**config.mk**
```make
export PLATFORM = asap7
export DESIGN_NAME = mba_seq_ctrl
export DESIGN_NICKNAME = d
export VERILOG_FILES = /design/src/rtl/mba_pkg.sv /design/src/rtl/mba_booth_enc.sv /design/src/rtl/mba_seq_ctrl.sv
export SDC_FILE = /design/constraint.sdc
export NUM_CORES = 1
export LEC_CHECK = 0
export ABC_CLOCK_PERIOD_IN_PS = 480
export BUFFER_PORTS_ARGS = -buffer_cell BUFx2_ASAP7_75t_R
export CORE_UTILIZATION = 54
export CORNER = TC
export DETAILED_ROUTE_END_ITERATION = 8
export PLACE_DENSITY = 0.88
export SETUP_SLACK_MARGIN = 15.0
export SLEW_MARGIN = 20
export SYNTH_ARGS = -nofsm -noshare
export SYNTH_HDL_FRONTEND = slang
export SYNTH_HIERARCHICAL = 1
export SYNTH_MINIMUM_KEEP_SIZE = 0
export SYNTH_SLANG_ARGS = --single-unit
```
**constraint.sdc**
```tcl
# times in ps, capacitances in fF
create_clock -name clk -period 480 [get_ports clk]
set_clock_uncertainty 5 [all_clocks]
set_input_delay 96 -clock clk [delete_from_list [all_inputs] [get_ports clk]]
set_output_delay 96 -clock clk [all_outputs]
set_load 1 [all_outputs]
```
**src/rtl/mba_pkg.sv**
```systemverilog
// Shared types and constants for the iterative radix-4 Booth multiplier.
package mba_pkg;

    localparam int unsigned MBA_WIDTH = 8;

    typedef enum logic [1:0] {
        IDLE,
        CALC,
        DONE
    } state_t;

    typedef enum logic [2:0] {
        BOOTH_Z,
        BOOTH_P1,
        BOOTH_P2,
        BOOTH_M1,
        BOOTH_M2
    } booth_t;

    // Radix-4 recoding of one multiplier triplet {b[2k+1], b[2k], b[2k-1]}.
    function automatic booth_t booth_decode(input logic [2:0] triplet);
        booth_t code;
        case (triplet)
            3'b001, 3'b010: code = BOOTH_P1;
            3'b011:         code = BOOTH_P2;
            3'b100:         code = BOOTH_M2;
            3'b101, 3'b110: code = BOOTH_M1;
            default:        code = BOOTH_Z;
        endcase
        return code;
    endfunction

endpackage

```
**src/rtl/mba_booth_enc.sv**
```systemverilog
// Combinational Booth digit encoder: one triplet times the multiplicand,
// returned as a sign-extended WIDTH+2-bit partial product.
module mba_booth_enc
    import mba_pkg::*;
#(
    parameter int unsigned WIDTH = MBA_WIDTH
) (
    input  logic [2:0]       triplet_i,
    input  logic [WIDTH-1:0] mcand_i,
    output logic [WIDTH+1:0] pp_o
);

    // Two guard bits make -2 * (-2^(WIDTH-1)) representable.
    logic [WIDTH+1:0] mcand_x;
    assign mcand_x = {{2{mcand_i[WIDTH-1]}}, mcand_i};

    // Select 0, +/-1 or +/-2 times the multiplicand.
    always_comb begin
        pp_o = '0;
        case (booth_decode(triplet_i))
            BOOTH_P1: pp_o = mcand_x;
            BOOTH_P2: pp_o = mcand_x << 1;
            BOOTH_M1: pp_o = -mcand_x;
            BOOTH_M2: pp_o = -(mcand_x << 1);
            default:  pp_o = '0;
        endcase
    end

endmodule

```
**src/rtl/mba_seq_ctrl.sv**
```systemverilog
// Iterative radix-4 Booth multiplier with valid/ready sequencing control.
// Retires one Booth digit per clock; product is held until consumed.
module mba_seq_ctrl
    import mba_pkg::*;
#(
    parameter int unsigned WIDTH = MBA_WIDTH
) (
    input  logic                 clk,
    input  logic                 reset,
    input  logic                 in_valid,
    output logic                 in_ready,
    input  logic [WIDTH-1:0]     a_in,
    input  logic [WIDTH-1:0]     b_in,
    output logic                 out_valid,
    input  logic                 out_ready,
    output logic [2*WIDTH-1:0]   p,
    output logic                 busy,
    output logic [2*WIDTH-1:0]   io_oeb
);

    localparam int unsigned STEPS  = WIDTH / 2;
    localparam int unsigned STEP_W = (STEPS > 1) ? $clog2(STEPS) : 1;
    localparam logic [STEP_W-1:0] LAST_STEP = STEP_W'(STEPS - 1);

    state_t               state_q, state_d;
    logic [WIDTH-1:0]     a_q, a_d;
    logic [WIDTH:0]       b_sh_q, b_sh_d;
    logic [2*WIDTH-1:0]   acc_q, acc_d;
    logic [STEP_W-1:0]    step_q, step_d;
    logic [2*WIDTH-1:0]   p_q, p_d;

    logic [WIDTH+1:0]     pp;
    logic [2*WIDTH-1:0]   pp_ext;
    logic [2*WIDTH-1:0]   pp_shift;
    logic [2*WIDTH-1:0]   acc_sum;

    // The multiplier is stored as {b, 0} and shifted right two bits per
    // step, so the current triplet is always the low three bits.
    mba_booth_enc #(.WIDTH(WIDTH)) u_enc (
        .triplet_i (b_sh_q[2:0]),
        .mcand_i   (a_q),
        .pp_o      (pp)
    );

    assign pp_ext   = {{(WIDTH-2){pp[WIDTH+1]}}, pp};
    assign pp_shift = pp_ext << {step_q, 1'b0};
    assign acc_sum  = acc_q + pp_shift;

    assign p      = p_q;
    assign io_oeb = '0;

    // State register.
    always_ff @(posedge clk) begin
        if (!reset) begin
            state_q <= IDLE;
        end else begin
            state_q <= state_d;
        end
    end

    // Next-state logic.
    always_comb begin
        state_d = state_q;
        case (state_q)
            IDLE: if (in_valid) state_d = CALC;
            CALC: if (step_q == LAST_STEP) state_d = DONE;
            DONE: if (out_ready) state_d = IDLE;
            default: state_d = IDLE;
        endcase
    end

    // Handshake and status outputs decoded from the state.
    always_comb begin
        in_ready  = (state_q == IDLE);
        out_valid = (state_q == DONE);
        busy      = (state_q != IDLE);
    end

    // Datapath next values: capture, accumulate one digit, publish product.
    always_comb begin
        a_d    = a_q;
        b_sh_d = b_sh_q;
        acc_d  = acc_q;
        step_d = step_q;
        p_d    = p_q;
        case (state_q)
            IDLE: begin
                if (in_valid) begin
                    a_d    = a_in;
                    b_sh_d = {b_in, 1'b0};
                    acc_d  = '0;
                    step_d = '0;
                end
            end
            CALC: begin
                acc_d  = acc_sum;
                b_sh_d = b_sh_q >> 2;
                step_d = step_q + STEP_W'(1);
                if (step_q == LAST_STEP) begin
                    p_d = acc_sum;
                end
            end
            default: ;
        endcase
    end

    // Datapath registers.
    always_ff @(posedge clk) begin
        if (!reset) begin
            a_q    <= '0;
            b_sh_q <= '0;
            acc_q  <= '0;
            step_q <= '0;
            p_q    <= '0;
        end else begin
            a_q    <= a_d;
            b_sh_q <= b_sh_d;
            acc_q  <= acc_d;
            step_q <= step_d;
            p_q    <= p_d;
        end
    end

endmodule

```
==> results of run 1 <==
[flip-flops by register name, indices dropped and copies added (netlist names)]
register  count
acc_q        16
p            16
b_sh_q        9
a_q           8
state_q       2
step_q        2
[area by class of cell]
cell class | instances | area [um2] | area share (%)
well taps | 78 | 2.27 | 3.09
clock buffers | 5 | 0.510 | 0.693
multi-input cells | 365 | 41.0 | 55.7
flip-flops and latches | 53 | 15.5 | 21.0
inverters | 58 | 2.64 | 3.59
tie cells | 16 | 0.700 | 0.951
clock inverters | 3 | 0.321 | 0.436
repair buffers | 125 | 10.7 | 14.6
[path summary, 6_finish.rpt]
path | startpoint | endpoint | depth (start not counted)
worst max-delay path | a_q[3] | acc_q[12] | 14
worst min-delay path | p[7] | p[7] | 1
worst max register to register | a_q[3] | acc_q[12] | 14
worst min register to register | p[7] | p[7] | 1
[worst reg2reg max path, delay by kind of cell, from the launching register on]
kind	cells	stage delay (ps)
simple gates	7	236
compound gates	5	149
flops	1	59
xor+xnor	1	38
buf+inv	1	14
[report_power, final]
| part | switching (uW) | leakage (uW) | internal [uW] | total, uW |
|---|---|---|---|---|
| logic | 80.0 | 0.0607 | 86.1 | 166 |
| registers | 5.75 | 0.0118 | 138 | 144 |
| clock network | 48.5 | 0.00101 | 23.3 | 71.8 |
[layer usage]
layer	vias to the layer above	track usage, %	part of all wire, %
M7	-	0	0
M6	0	0	0.24
M5	2	2.88	3.1
M4	42	2.72	8.2
M3	255	21.7	54
M2	2597	19.0	34
M1	2005	-	-
[cells by family (layout without fill, tap and decap cells)]
kind of cell,after synthesis,after routing
buf+inv,106,191
xor+xnor,27,27
fa+ha+maj,7,7
flops,53,53
compound gates,162,162
other cells,1,16
simple gates,169,169
[placed cells by master (no fill, tap or decap), types with 7 or more instances in the layout]
master	count
AO32x1	9
XOR2x2	7
TIELOx1	16
OA211x2	32
OR4x1	7
AOI211x1	8
XNOR2x2	19
AND2x2	30
INVx1	51
OR3x1	30
OAI21x1	12
AO21x1	29
BUFx3	81
NOR2x1	19
INVx2	7
DFFHQNx1	53
OA21x2	23
NAND2x1	35
AND3x1	16
OR2x2	14
OAI22x1	17
BUFx2	38
[timing repair]
action | in CTS | in global routing
setup buffers | 11 | 1
setup endpoints to repair | 21 | 22
resized for setup | 10 | 0
pin swaps | 25 | 14
[per-stage QoR]
step,cells,util [%],power (uW),setup TNS (ps)
2_1_floorplan,540,-,273,-479
4_1_cts,703,65.0,382,-274
6_report,703,65.0,382,-236
5_1_grt,703,65.0,393,-478
3_3_place_gp,684,63.2,306,-176
3_5_place_dp,684,63.2,309,-315
==> flow_metrics.env, run 1 <==
export IMPL_die_w_um=12.8
export IMPL_power_density_nw_per_um2=5190
export IMPL_critical_path_slowest_cell="DFFHQNx1"
export IMPL_slew_headroom_pct=32.1
export IMPL_async_reset_ff_share_pct=0
export IMPL_hold_ws_ps=46.1
export IMPL_clk_pin_slew_worst_paths_ps=32
export IMPL_dr_pass1_iters=4
export IMPL_grt_pass1_vias=4848
export IMPL_drc=0
export IMPL_ys_flop_type="DFFHQNx1"
export IMPL_min_path_type="reg -> reg"
export IMPL_crit_path_start_kind="flop"
export IMPL_worst_path_buf_inv=1
export IMPL_grt_max_degree=41
export IMPL_m2Wirelength_um=436
export IMPL_worst_slack_ps=-21.2
export IMPL_cts_hold_buf=0
export IMPL_yosys_area_share_simple_pct=25.0
export IMPL_synth_most_common_cell="INVx1"
export IMPL_pre_cts_slack_ps=-31.3
export IMPL_synth_fa_ha_area_share_pct=1.48
export IMPL_crit_chain="INVx2 -> OR4x2 -> OAI21x1 -> XNOR2x2 -> AO221x1 -> AND2x2 -> AO21x2 -> AO22x2 -> OR2x2 -> OR5x1 -> AND2x2 -> OA211x2 -> AND3x1 -> OR3x1"
export IMPL_track_usage_pct=9.60
export IMPL_wire_per_inst_um=1.80
export IMPL_cp_max_fo=5
export IMPL_placed_cell_area_um2=71.5
export IMPL_tightest_slew_ps=217
export IMPL_p_leak_uw=0.0735
export IMPL_synth_comb_area_leader="compound AO/OA/AOI/OAI gates"
export IMPL_ctsHtreeMaxLevel=2
export IMPL_finalWeightedCongestion=0.540
export IMPL_vias=4901
export IMPL_max_stage_delay_ps=59
export IMPL_synth_top_cell_area_share_pct=24.6
export IMPL_grt_ovfl_total=0
export IMPL_yosys_area_top_type="DFFHQNx1"
export IMPL_synth_xor_area_share_pct=6.90
export IMPL_die_area_um2=164
export IMPL_synth_compound_area_share_pct=31.6
export IMPL_synth_seq_area_share_pct=24.6
export IMPL_required_ps=536
export IMPL_nets=644
export IMPL_critPathTopFamily="simple AND/OR/NAND/NOR gates"
export IMPL_cts_sinks=53
export IMPL_drt_iter0_drc=68
export IMPL_dieHeight_um=12.8
export IMPL_start_util_pct=55.6
export IMPL_path_class="reg -> reg"
export IMPL_fmax_mhz=2000
export IMPL_antennaDiodeCount=0
export IMPL_fillCellCount=569
export IMPL_violations="setup timing"
export IMPL_insertion_delay_ps=63
export IMPL_synthCells=525
export IMPL_final_hold_violation_count=0
export IMPL_report_final_slew_viol_count=0
export IMPL_clockBufferDepth=2
export IMPL_ys_warn_count=33
export IMPL_finalCritPeriodShare_pct=104
export IMPL_critPathMostFrequentCell="AND2x2"
export IMPL_ys_seq_elements=53
export IMPL_ys_top_cells_by_area="DFFHQNx1 25%, OA211x2 5.9%, NAND2x1 4.9%"
export IMPL_area_delta_synth_final_pct=17.0
export IMPL_final_area_um2=73.6
export IMPL_synth_avg_cell_area_um2=0.120
export IMPL_ant_nets=0
export IMPL_wl_m4_um=104
export IMPL_grt_first_pass_wirelength_um=2090
export IMPL_finalWirelength_um=1270
export IMPL_cts_tree="built"
export IMPL_endpoint_kind="flop"
export IMPL_cts_buffers=5
export IMPL_drv_cap=0
export IMPL_ys_types=43
export IMPL_viasPerCell=6.97
export IMPL_outcome="finished, violations left"
export IMPL_core_area_um2=113
export IMPL_portBuffers=38
export IMPL_rsz0062_at_grt="true"
export IMPL_io_pin_count=55
export IMPL_hpwl_um=988
export IMPL_max_vdd_ir_drop_mv=4.38
export IMPL_drive_gt1_share_pct=47.0
export IMPL_clk_root_buffer_cell="BUFx4"
export IMPL_reg2reg_setup_slack_ps=-21
export IMPL_setup_viol=16
export IMPL_wl_m3_um=685
export IMPL_cp_arrival_ps=558
export IMPL_synth_area_um2=62.9
export IMPL_post_route_min_period_ps=501
export IMPL_netlist_top_cells_count="57 x INVx1, 53 x DFFHQNx1, 40 x BUFx2"
export IMPL_row_count=39
(Power assumes the default switching activity.)
==> run 2, diff against run 1 <==
ABC_AREA = 1   (was unset)
CORE_UTILIZATION = 55   (was 54)
==> run 2 against run 1 <==
The run now ends clean. Clock-buffer cell count unchanged. Critical path type unchanged. Clock power is essentially flat. Largest cell class unchanged. Maximum frequency up 5.9%. Sequential power barely moved. Hold slack worse by 2.9 ps. Power grew 21%. Design area grew 24%. Routed wire length is 25% higher. Highest routed layer is now M5. Die area is 22% higher. Core utilization down 1.4 points. Non-clock buffer count down 12. Critical endpoint is now p[13].
==> flow_metrics.env, run 2 <==
export IMPL_switching_share_pct=44.0
export IMPL_m2Wirelength_um=558
export IMPL_fmax_mhz=2110
export IMPL_dr_pass1_iters=4
export IMPL_crit_path_start_kind="flop"
export IMPL_drv_cap=0
export IMPL_critPathMostFrequentCell="NOR2x1"
export IMPL_critical_path_slowest_cell="DFFHQNx1"
export IMPL_post_route_min_period_ps=473
export IMPL_power_density_nw_per_um2=5040
export IMPL_ys_types=36
export IMPL_finalNonFillerCells=893
export IMPL_min_path_type="in -> reg"
export IMPL_grt_pass1_vias=5587
export IMPL_setup_viol=0
export IMPL_wire_per_inst_um=1.77
export IMPL_clk_root_buffer_cell="BUFx4"
export IMPL_synth_top_cell_area_share_pct=19.1
export IMPL_outcome="complete, no violations"
export IMPL_clkPwrFrac_pct=15.6
export IMPL_required_ps=523
export IMPL_area_delta_synth_final_pct=12.8
export IMPL_grt_max_degree=35
export IMPL_drive_gt1_share_pct=36.3
export IMPL_ys_top_cells_by_area="DFFHQNx1 19%, AOI21x1 11%, OAI21x1 9.4%"
export IMPL_max_stage_delay_ps=60
export IMPL_cts_hold_buf=0
export IMPL_io_pin_count=55
export IMPL_synth_avg_cell_area_um2=0.113
export IMPL_tightest_slew_ps=115
export IMPL_pwr_share_comb_pct=53.1
export IMPL_insertion_delay_ps=64
export IMPL_netlist_top_cells_count="106 x INVx1, 80 x NAND2x1, 79 x AOI21x1"
export IMPL_slew_headroom_pct=64.2
export IMPL_final_hold_violation_count=0
export IMPL_mostFrequentLayoutCells="87 x INVx1, 79 x AOI21x1, 75 x BUFx3"
export IMPL_row_count=44
export IMPL_drt_iter0_drc=124
export IMPL_ys_seq_elements=53
export IMPL_finalCritPeriodShare_pct=98.6
export IMPL_synth_area_um2=81.1
export IMPL_ant_nets=0
export IMPL_synth_seq_area_share_pct=19.1
export IMPL_grt_first_pass_wirelength_um=2520
export IMPL_die_w_um=14.1
export IMPL_path_class="reg -> reg"
export IMPL_viasPerCell=6.66
export IMPL_placed_cells=843
export IMPL_wl_m4_um=141
export IMPL_start_util_pct=56.4
export IMPL_max_vdd_ir_drop_mv=1.53
export IMPL_vias=5945
export IMPL_ctsHtreeMaxLevel=2
export IMPL_clk_pin_slew_worst_paths_ps=36
export IMPL_hold_ws_ps=43.2
export IMPL_yosys_area_top_type="DFFHQNx1"
export IMPL_p_int_uw=258
export IMPL_die_area_um2=200
export IMPL_cts_tree="built"
export IMPL_dieHeight_um=14.1
export IMPL_endpoint_kind="flop"
export IMPL_p_leak_uw=0.0849
export IMPL_nets=824
export IMPL_cp_max_fo=7
export IMPL_track_usage_pct=9.75
export IMPL_crit_chain="INVx2 -> XNOR2x2 -> NOR2x2 -> AND2x4 -> OR3x2 -> BUFx3 -> INVx2 -> NOR2x1 -> OAI21x1 -> AOI21x1 -> NOR2x1 -> NAND2x1 -> NOR2x1 -> NAND2x1 -> NOR2x1 -> INVx1 -> AOI21x1 -> NOR2x1 -> AOI21x1"
export IMPL_ys_flop_type="DFFHQNx1"
export IMPL_layout_commonest_cell="INVx1"
export IMPL_drc=0
export IMPL_report_final_slew_viol_count=0
export IMPL_core_area_um2=144
export IMPL_final_util_pct=63.6
export IMPL_clockBufferDepth=2
export IMPL_cts_buffers=5
export IMPL_cts_sinks=53
export IMPL_ys_warn_count=33
export IMPL_portBuffers=38
export IMPL_critPathTopFamily="simple AND/OR/NAND/NOR gates"
export IMPL_rsz0062_at_grt="true"
export IMPL_tns_ps=0
export IMPL_grt_ovfl_total=0
export IMPL_power_total_uw=461
export IMPL_cp_arrival_ps=516
export IMPL_finalWirelength_um=1580
export IMPL_power_frac_seq_pct=31.3
export IMPL_p_switching_uw=203
export IMPL_highest_layer="M5"
export IMPL_hpwl_um=1230
export IMPL_synthCells=715
export IMPL_fillCellCount=672
export IMPL_wl_m3_um=848
export IMPL_worst_path_buf_inv=4
export IMPL_finalWeightedCongestion=0.612
export IMPL_antennaDiodeCount=0
export IMPL_async_reset_ff_share_pct=0
export IMPL_synth_most_common_cell="INVx1"
-- run 2: final timing paths --
kind	start	to	slack, ps	cells after the start
setup / recovery	b_sh_q[1]	p[13]	7	19
hold / removal	a_in[5]	a_q[5]	43	2
setup reg to reg	b_sh_q[1]	p[13]	7	19
hold reg to reg	p[4]	p[4]	47	1
-- run 2: logic make-up (layout without fill, tap and decap cells) --
family / after synthesis / count (layout) / synth area share [%]
buffers and inverters: 160 / 235 / 12.0
AND/OR/NAND/NOR: 251 / 251 / 32.7
flip-flops: 53 / 53 / 19.1
AO/OA/AOI/OAI: 231 / 231 / 32.4
other: 1 / 16 / 0.0540
XOR/XNOR: 19 / 19 / 3.81
-- run 2: final cells by class --
class                   instances  area, um2  area share, %
inverters                     114       5.45           5.96
tie cells                      16      0.700          0.765
clock inverters                 3      0.525          0.574
clock buffers                   5      0.510          0.558
flip-flops and latches         53       15.5           16.9
repair buffers                113       9.33           10.2
well taps                      88       2.57           2.81
multi-input cells             501       56.9           62.2
-- run 2: power groups by stage --
stage	sequential (uW)	clock [uW]	combinational, uW
after floorplan	149	0	197
after global placement	149	0	216
after detailed placement	149	0	218
after CTS	144	72.8	227
after global routing	144	76.7	254
final	144	72.0	245
-- run 2: what timing repair did --
action | 4_1_cts | 5_1_grt
hold endpoints to repair | 0 | 0
setup buffers | 17 | 25
resized for setup | 15 | 19
pin swaps | 27 | 68
endpoints found under the setup margin | 21 | 21
-- run 2: layer usage --
metal  GRT usage [%]  up-vias
M7                 0        -
M3              21.7      282
M4              2.22       37
M6                 0        0
M1                 -     2447
M5              1.45        0
M2              21.4     3179
-- run 2: stage by stage --
stage | setup WS, ps | instance area [um2]
2_1_floorplan | 17.2 | 81.8
3_3_place_gp | -3.97 | 85.5
3_5_place_dp | -7.32 | 85.5
4_1_cts | 15.3 | 88.6
5_1_grt | -8.15 | 91.5
6_report | 6.93 | 91.5
==> run 3, diff against run 2 <==
CORE_MARGIN = 3   (was unset)
==> run 3 against run 2 <==
Core utilization increased by 0.47 points. Design area increased by 0.73%. Critical endpoint is now p[8]. Worst setup slack improved by 5.6 ps. Sequential power about the same. Combinational power about the same. Non-clock buffer count decreased by 2. Register-to-register slack improved by 6 ps. Flip-flop and latch count unchanged. Final cell count decreased by 0.22%. Global-route usage decreased by 3.5 points.
==> flow_metrics.env, run 3 (synthesized netlist as in run 2, its figures left out) <==
export IMPL_outcome="complete, no violations"
export IMPL_critPathMostFrequentCell="BUFx3"
export IMPL_start_util_pct=56.4
export IMPL_drt_iter0_drc=110
export IMPL_holdPathStages=2
export IMPL_hold_ws_ps=45.3
export IMPL_fmax_mhz=2140
export IMPL_path_class="reg -> reg"
export IMPL_vias=6074
export IMPL_placed_cell_area_um2=85.9
export IMPL_dieHeight_um=18.1
export IMPL_drive_gt1_share_pct=35.9
export IMPL_finalCritPeriodShare_pct=97.4
export IMPL_finalWirelength_um=1730
export IMPL_dr_pass1_iters=4
export IMPL_insertion_delay_ps=63
export IMPL_cp_max_fo=6
export IMPL_cts_tree="built"
export IMPL_r2r_cells=18
export IMPL_cts_sinks=53
export IMPL_wl_m4_um=165
export IMPL_layout_commonest_cell="INVx1"
export IMPL_m2Wirelength_um=583
export IMPL_post_route_min_period_ps=467
export IMPL_required_ps=522
export IMPL_max_vdd_ir_drop_mv=1.75
export IMPL_io_pin_count=55
export IMPL_cts_hold_buf=0
export IMPL_area_delta_synth_final_pct=13.7
export IMPL_portBuffers=38
export IMPL_drc=0
export IMPL_fillCellCount=684
export IMPL_hold_path_startpoint="a_in[5]"
export IMPL_tightest_slew_ps=117
export IMPL_power_total_uw=483
export IMPL_reg2reg_setup_slack_ps=13
export IMPL_wire_per_inst_um=1.94
export IMPL_p_leak_uw=0.0864
export IMPL_grt_pass1_vias=5580
export IMPL_mostFrequentLayoutCells="89 x INVx1, 79 x AOI21x1, 69 x NAND2x1"
export IMPL_grt_max_degree=36
export IMPL_clk_pin_slew_worst_paths_ps=33
export IMPL_clk_root_buffer_cell="BUFx4"
export IMPL_report_final_slew_viol_count=0
export IMPL_grt_ovfl_total=0
export IMPL_core_area_um2=144
export IMPL_worst_path_buf_inv=5
export IMPL_endpoint_kind="flop"
export IMPL_antennaDiodeCount=0
export IMPL_min_path_type="in -> reg"
export IMPL_max_stage_delay_ps=59
export IMPL_die_area_um2=329
export IMPL_pwr_share_comb_pct=51.0
export IMPL_finalWeightedCongestion=0.585
export IMPL_hpwl_um=1380
export IMPL_cp_arrival_ps=509
export IMPL_drv_cap=0
export IMPL_final_area_um2=92.1
export IMPL_power_frac_seq_pct=29.9
export IMPL_clkPwrFrac_pct=19.1
export IMPL_hold_path_end="a_q[5]"
export IMPL_switching_share_pct=41.8
export IMPL_ctsHtreeMaxLevel=2
export IMPL_nets=822
export IMPL_p_switching_uw=202
export IMPL_die_w_um=18.1
export IMPL_cts_buffers=5
export IMPL_crit_path_start_kind="flop"
export IMPL_viasPerCell=6.82
export IMPL_track_usage_pct=6.26
export IMPL_grt_first_pass_wirelength_um=2690
export IMPL_wl_m3_um=926
export IMPL_setup_viol=0
export IMPL_r2r_start="b_sh_q[1]"
export IMPL_clockBufferDepth=2
export IMPL_critical_path_slowest_cell="DFFHQNx1"
export IMPL_slew_headroom_pct=63.5
export IMPL_ant_nets=0
export IMPL_final_hold_violation_count=0
export IMPL_row_count=44
export IMPL_power_density_nw_per_um2=5240
export IMPL_r2r_end="p[8]"
export IMPL_p_int_uw=281
export IMPL_crit_chain="INVx2 -> XNOR2x2 -> NOR2x2 -> BUFx3 -> AOI22x1 -> NAND3x1 -> BUFx3 -> BUFx3 -> NAND2x1 -> AOI21x1 -> OAI21x1 -> NAND2x1 -> NOR2x1 -> AOI21x1 -> INVx1 -> NOR3x1 -> NOR2x1 -> OAI22x1"
export IMPL_critPathTopFamily="simple AND/OR/NAND/NOR gates"
export IMPL_rsz0062_at_grt="true"
[run 3: final cells by class]
class / instances / area (um2) / area share [%]
clock buffer: 7 / 1.06 / 1.16
sequential: 53 / 15.5 / 16.8
tie: 16 / 0.700 / 0.760
tap: 88 / 2.57 / 2.79
multi-input combinational: 501 / 56.9 / 61.8
clock inverter: 1 / 0.321 / 0.348
inverter: 114 / 5.42 / 5.89
timing repair buffer: 111 / 9.62 / 10.4
[run 3: how the worst max path moves through the flow]
| stage | startpoint | endpoint | slack, ps | cells after the start |
|---|---|---|---|---|
| floorplan | b_sh_q[2] | p[14] | 17 | 17 |
| global placement | b_sh_q[0] | acc_q[7] | -0.9 | 17 |
| detailed placement | b_sh_q[0] | acc_q[9] | -4 | 18 |
| CTS | b_sh_q[1] | acc_q[12] | 14 | 18 |
| global route | b_sh_q[1] | p[14] | -6 | 18 |
| finish | b_sh_q[1] | p[8] | 13 | 18 |
[run 3: through the flow]
step / std cells / setup WS [ps] / util, % / TNS, ps
final: 891 / 12.5 / 64.1 / 0
after global routing: 891 / -6.41 / 64.1 / -34.2
after CTS: 871 / 14.5 / 62.4 / 0
after detailed placement: 846 / -4.48 / 59.8 / -35.6
after global placement: 846 / -0.870 / 59.8 / -0.870
after floorplan: 730 / 17.2 / - / 0
[run 3: timing repair]
item | CTS | global route
gates resized for setup | 20 | 15
pin swaps | 37 | 60
setup buffers | 17 | 20
setup endpoints to repair | 21 | 20
[run 3: routing by layer]
layer	global-route usage [%]	up-vias
M2	12.5	3319
M6	0	2
M5	1.46	2
M3	13.6	263
M7	0	-
M1	-	2443
M4	2.43	45
[run 3: power by group through the flow]
| stage | registers (uW) | clock network, uW | logic, uW |
|---|---|---|---|
| 4_1_cts | 144 | 92.3 | 234 |
| 3_3_place_gp | 150 | 0 | 219 |
| 6_report | 144 | 92.3 | 246 |
| 5_1_grt | 144 | 96.1 | 256 |
| 3_5_place_dp | 150 | 0 | 221 |
| 2_1_floorplan | 149 | 0 | 197 |
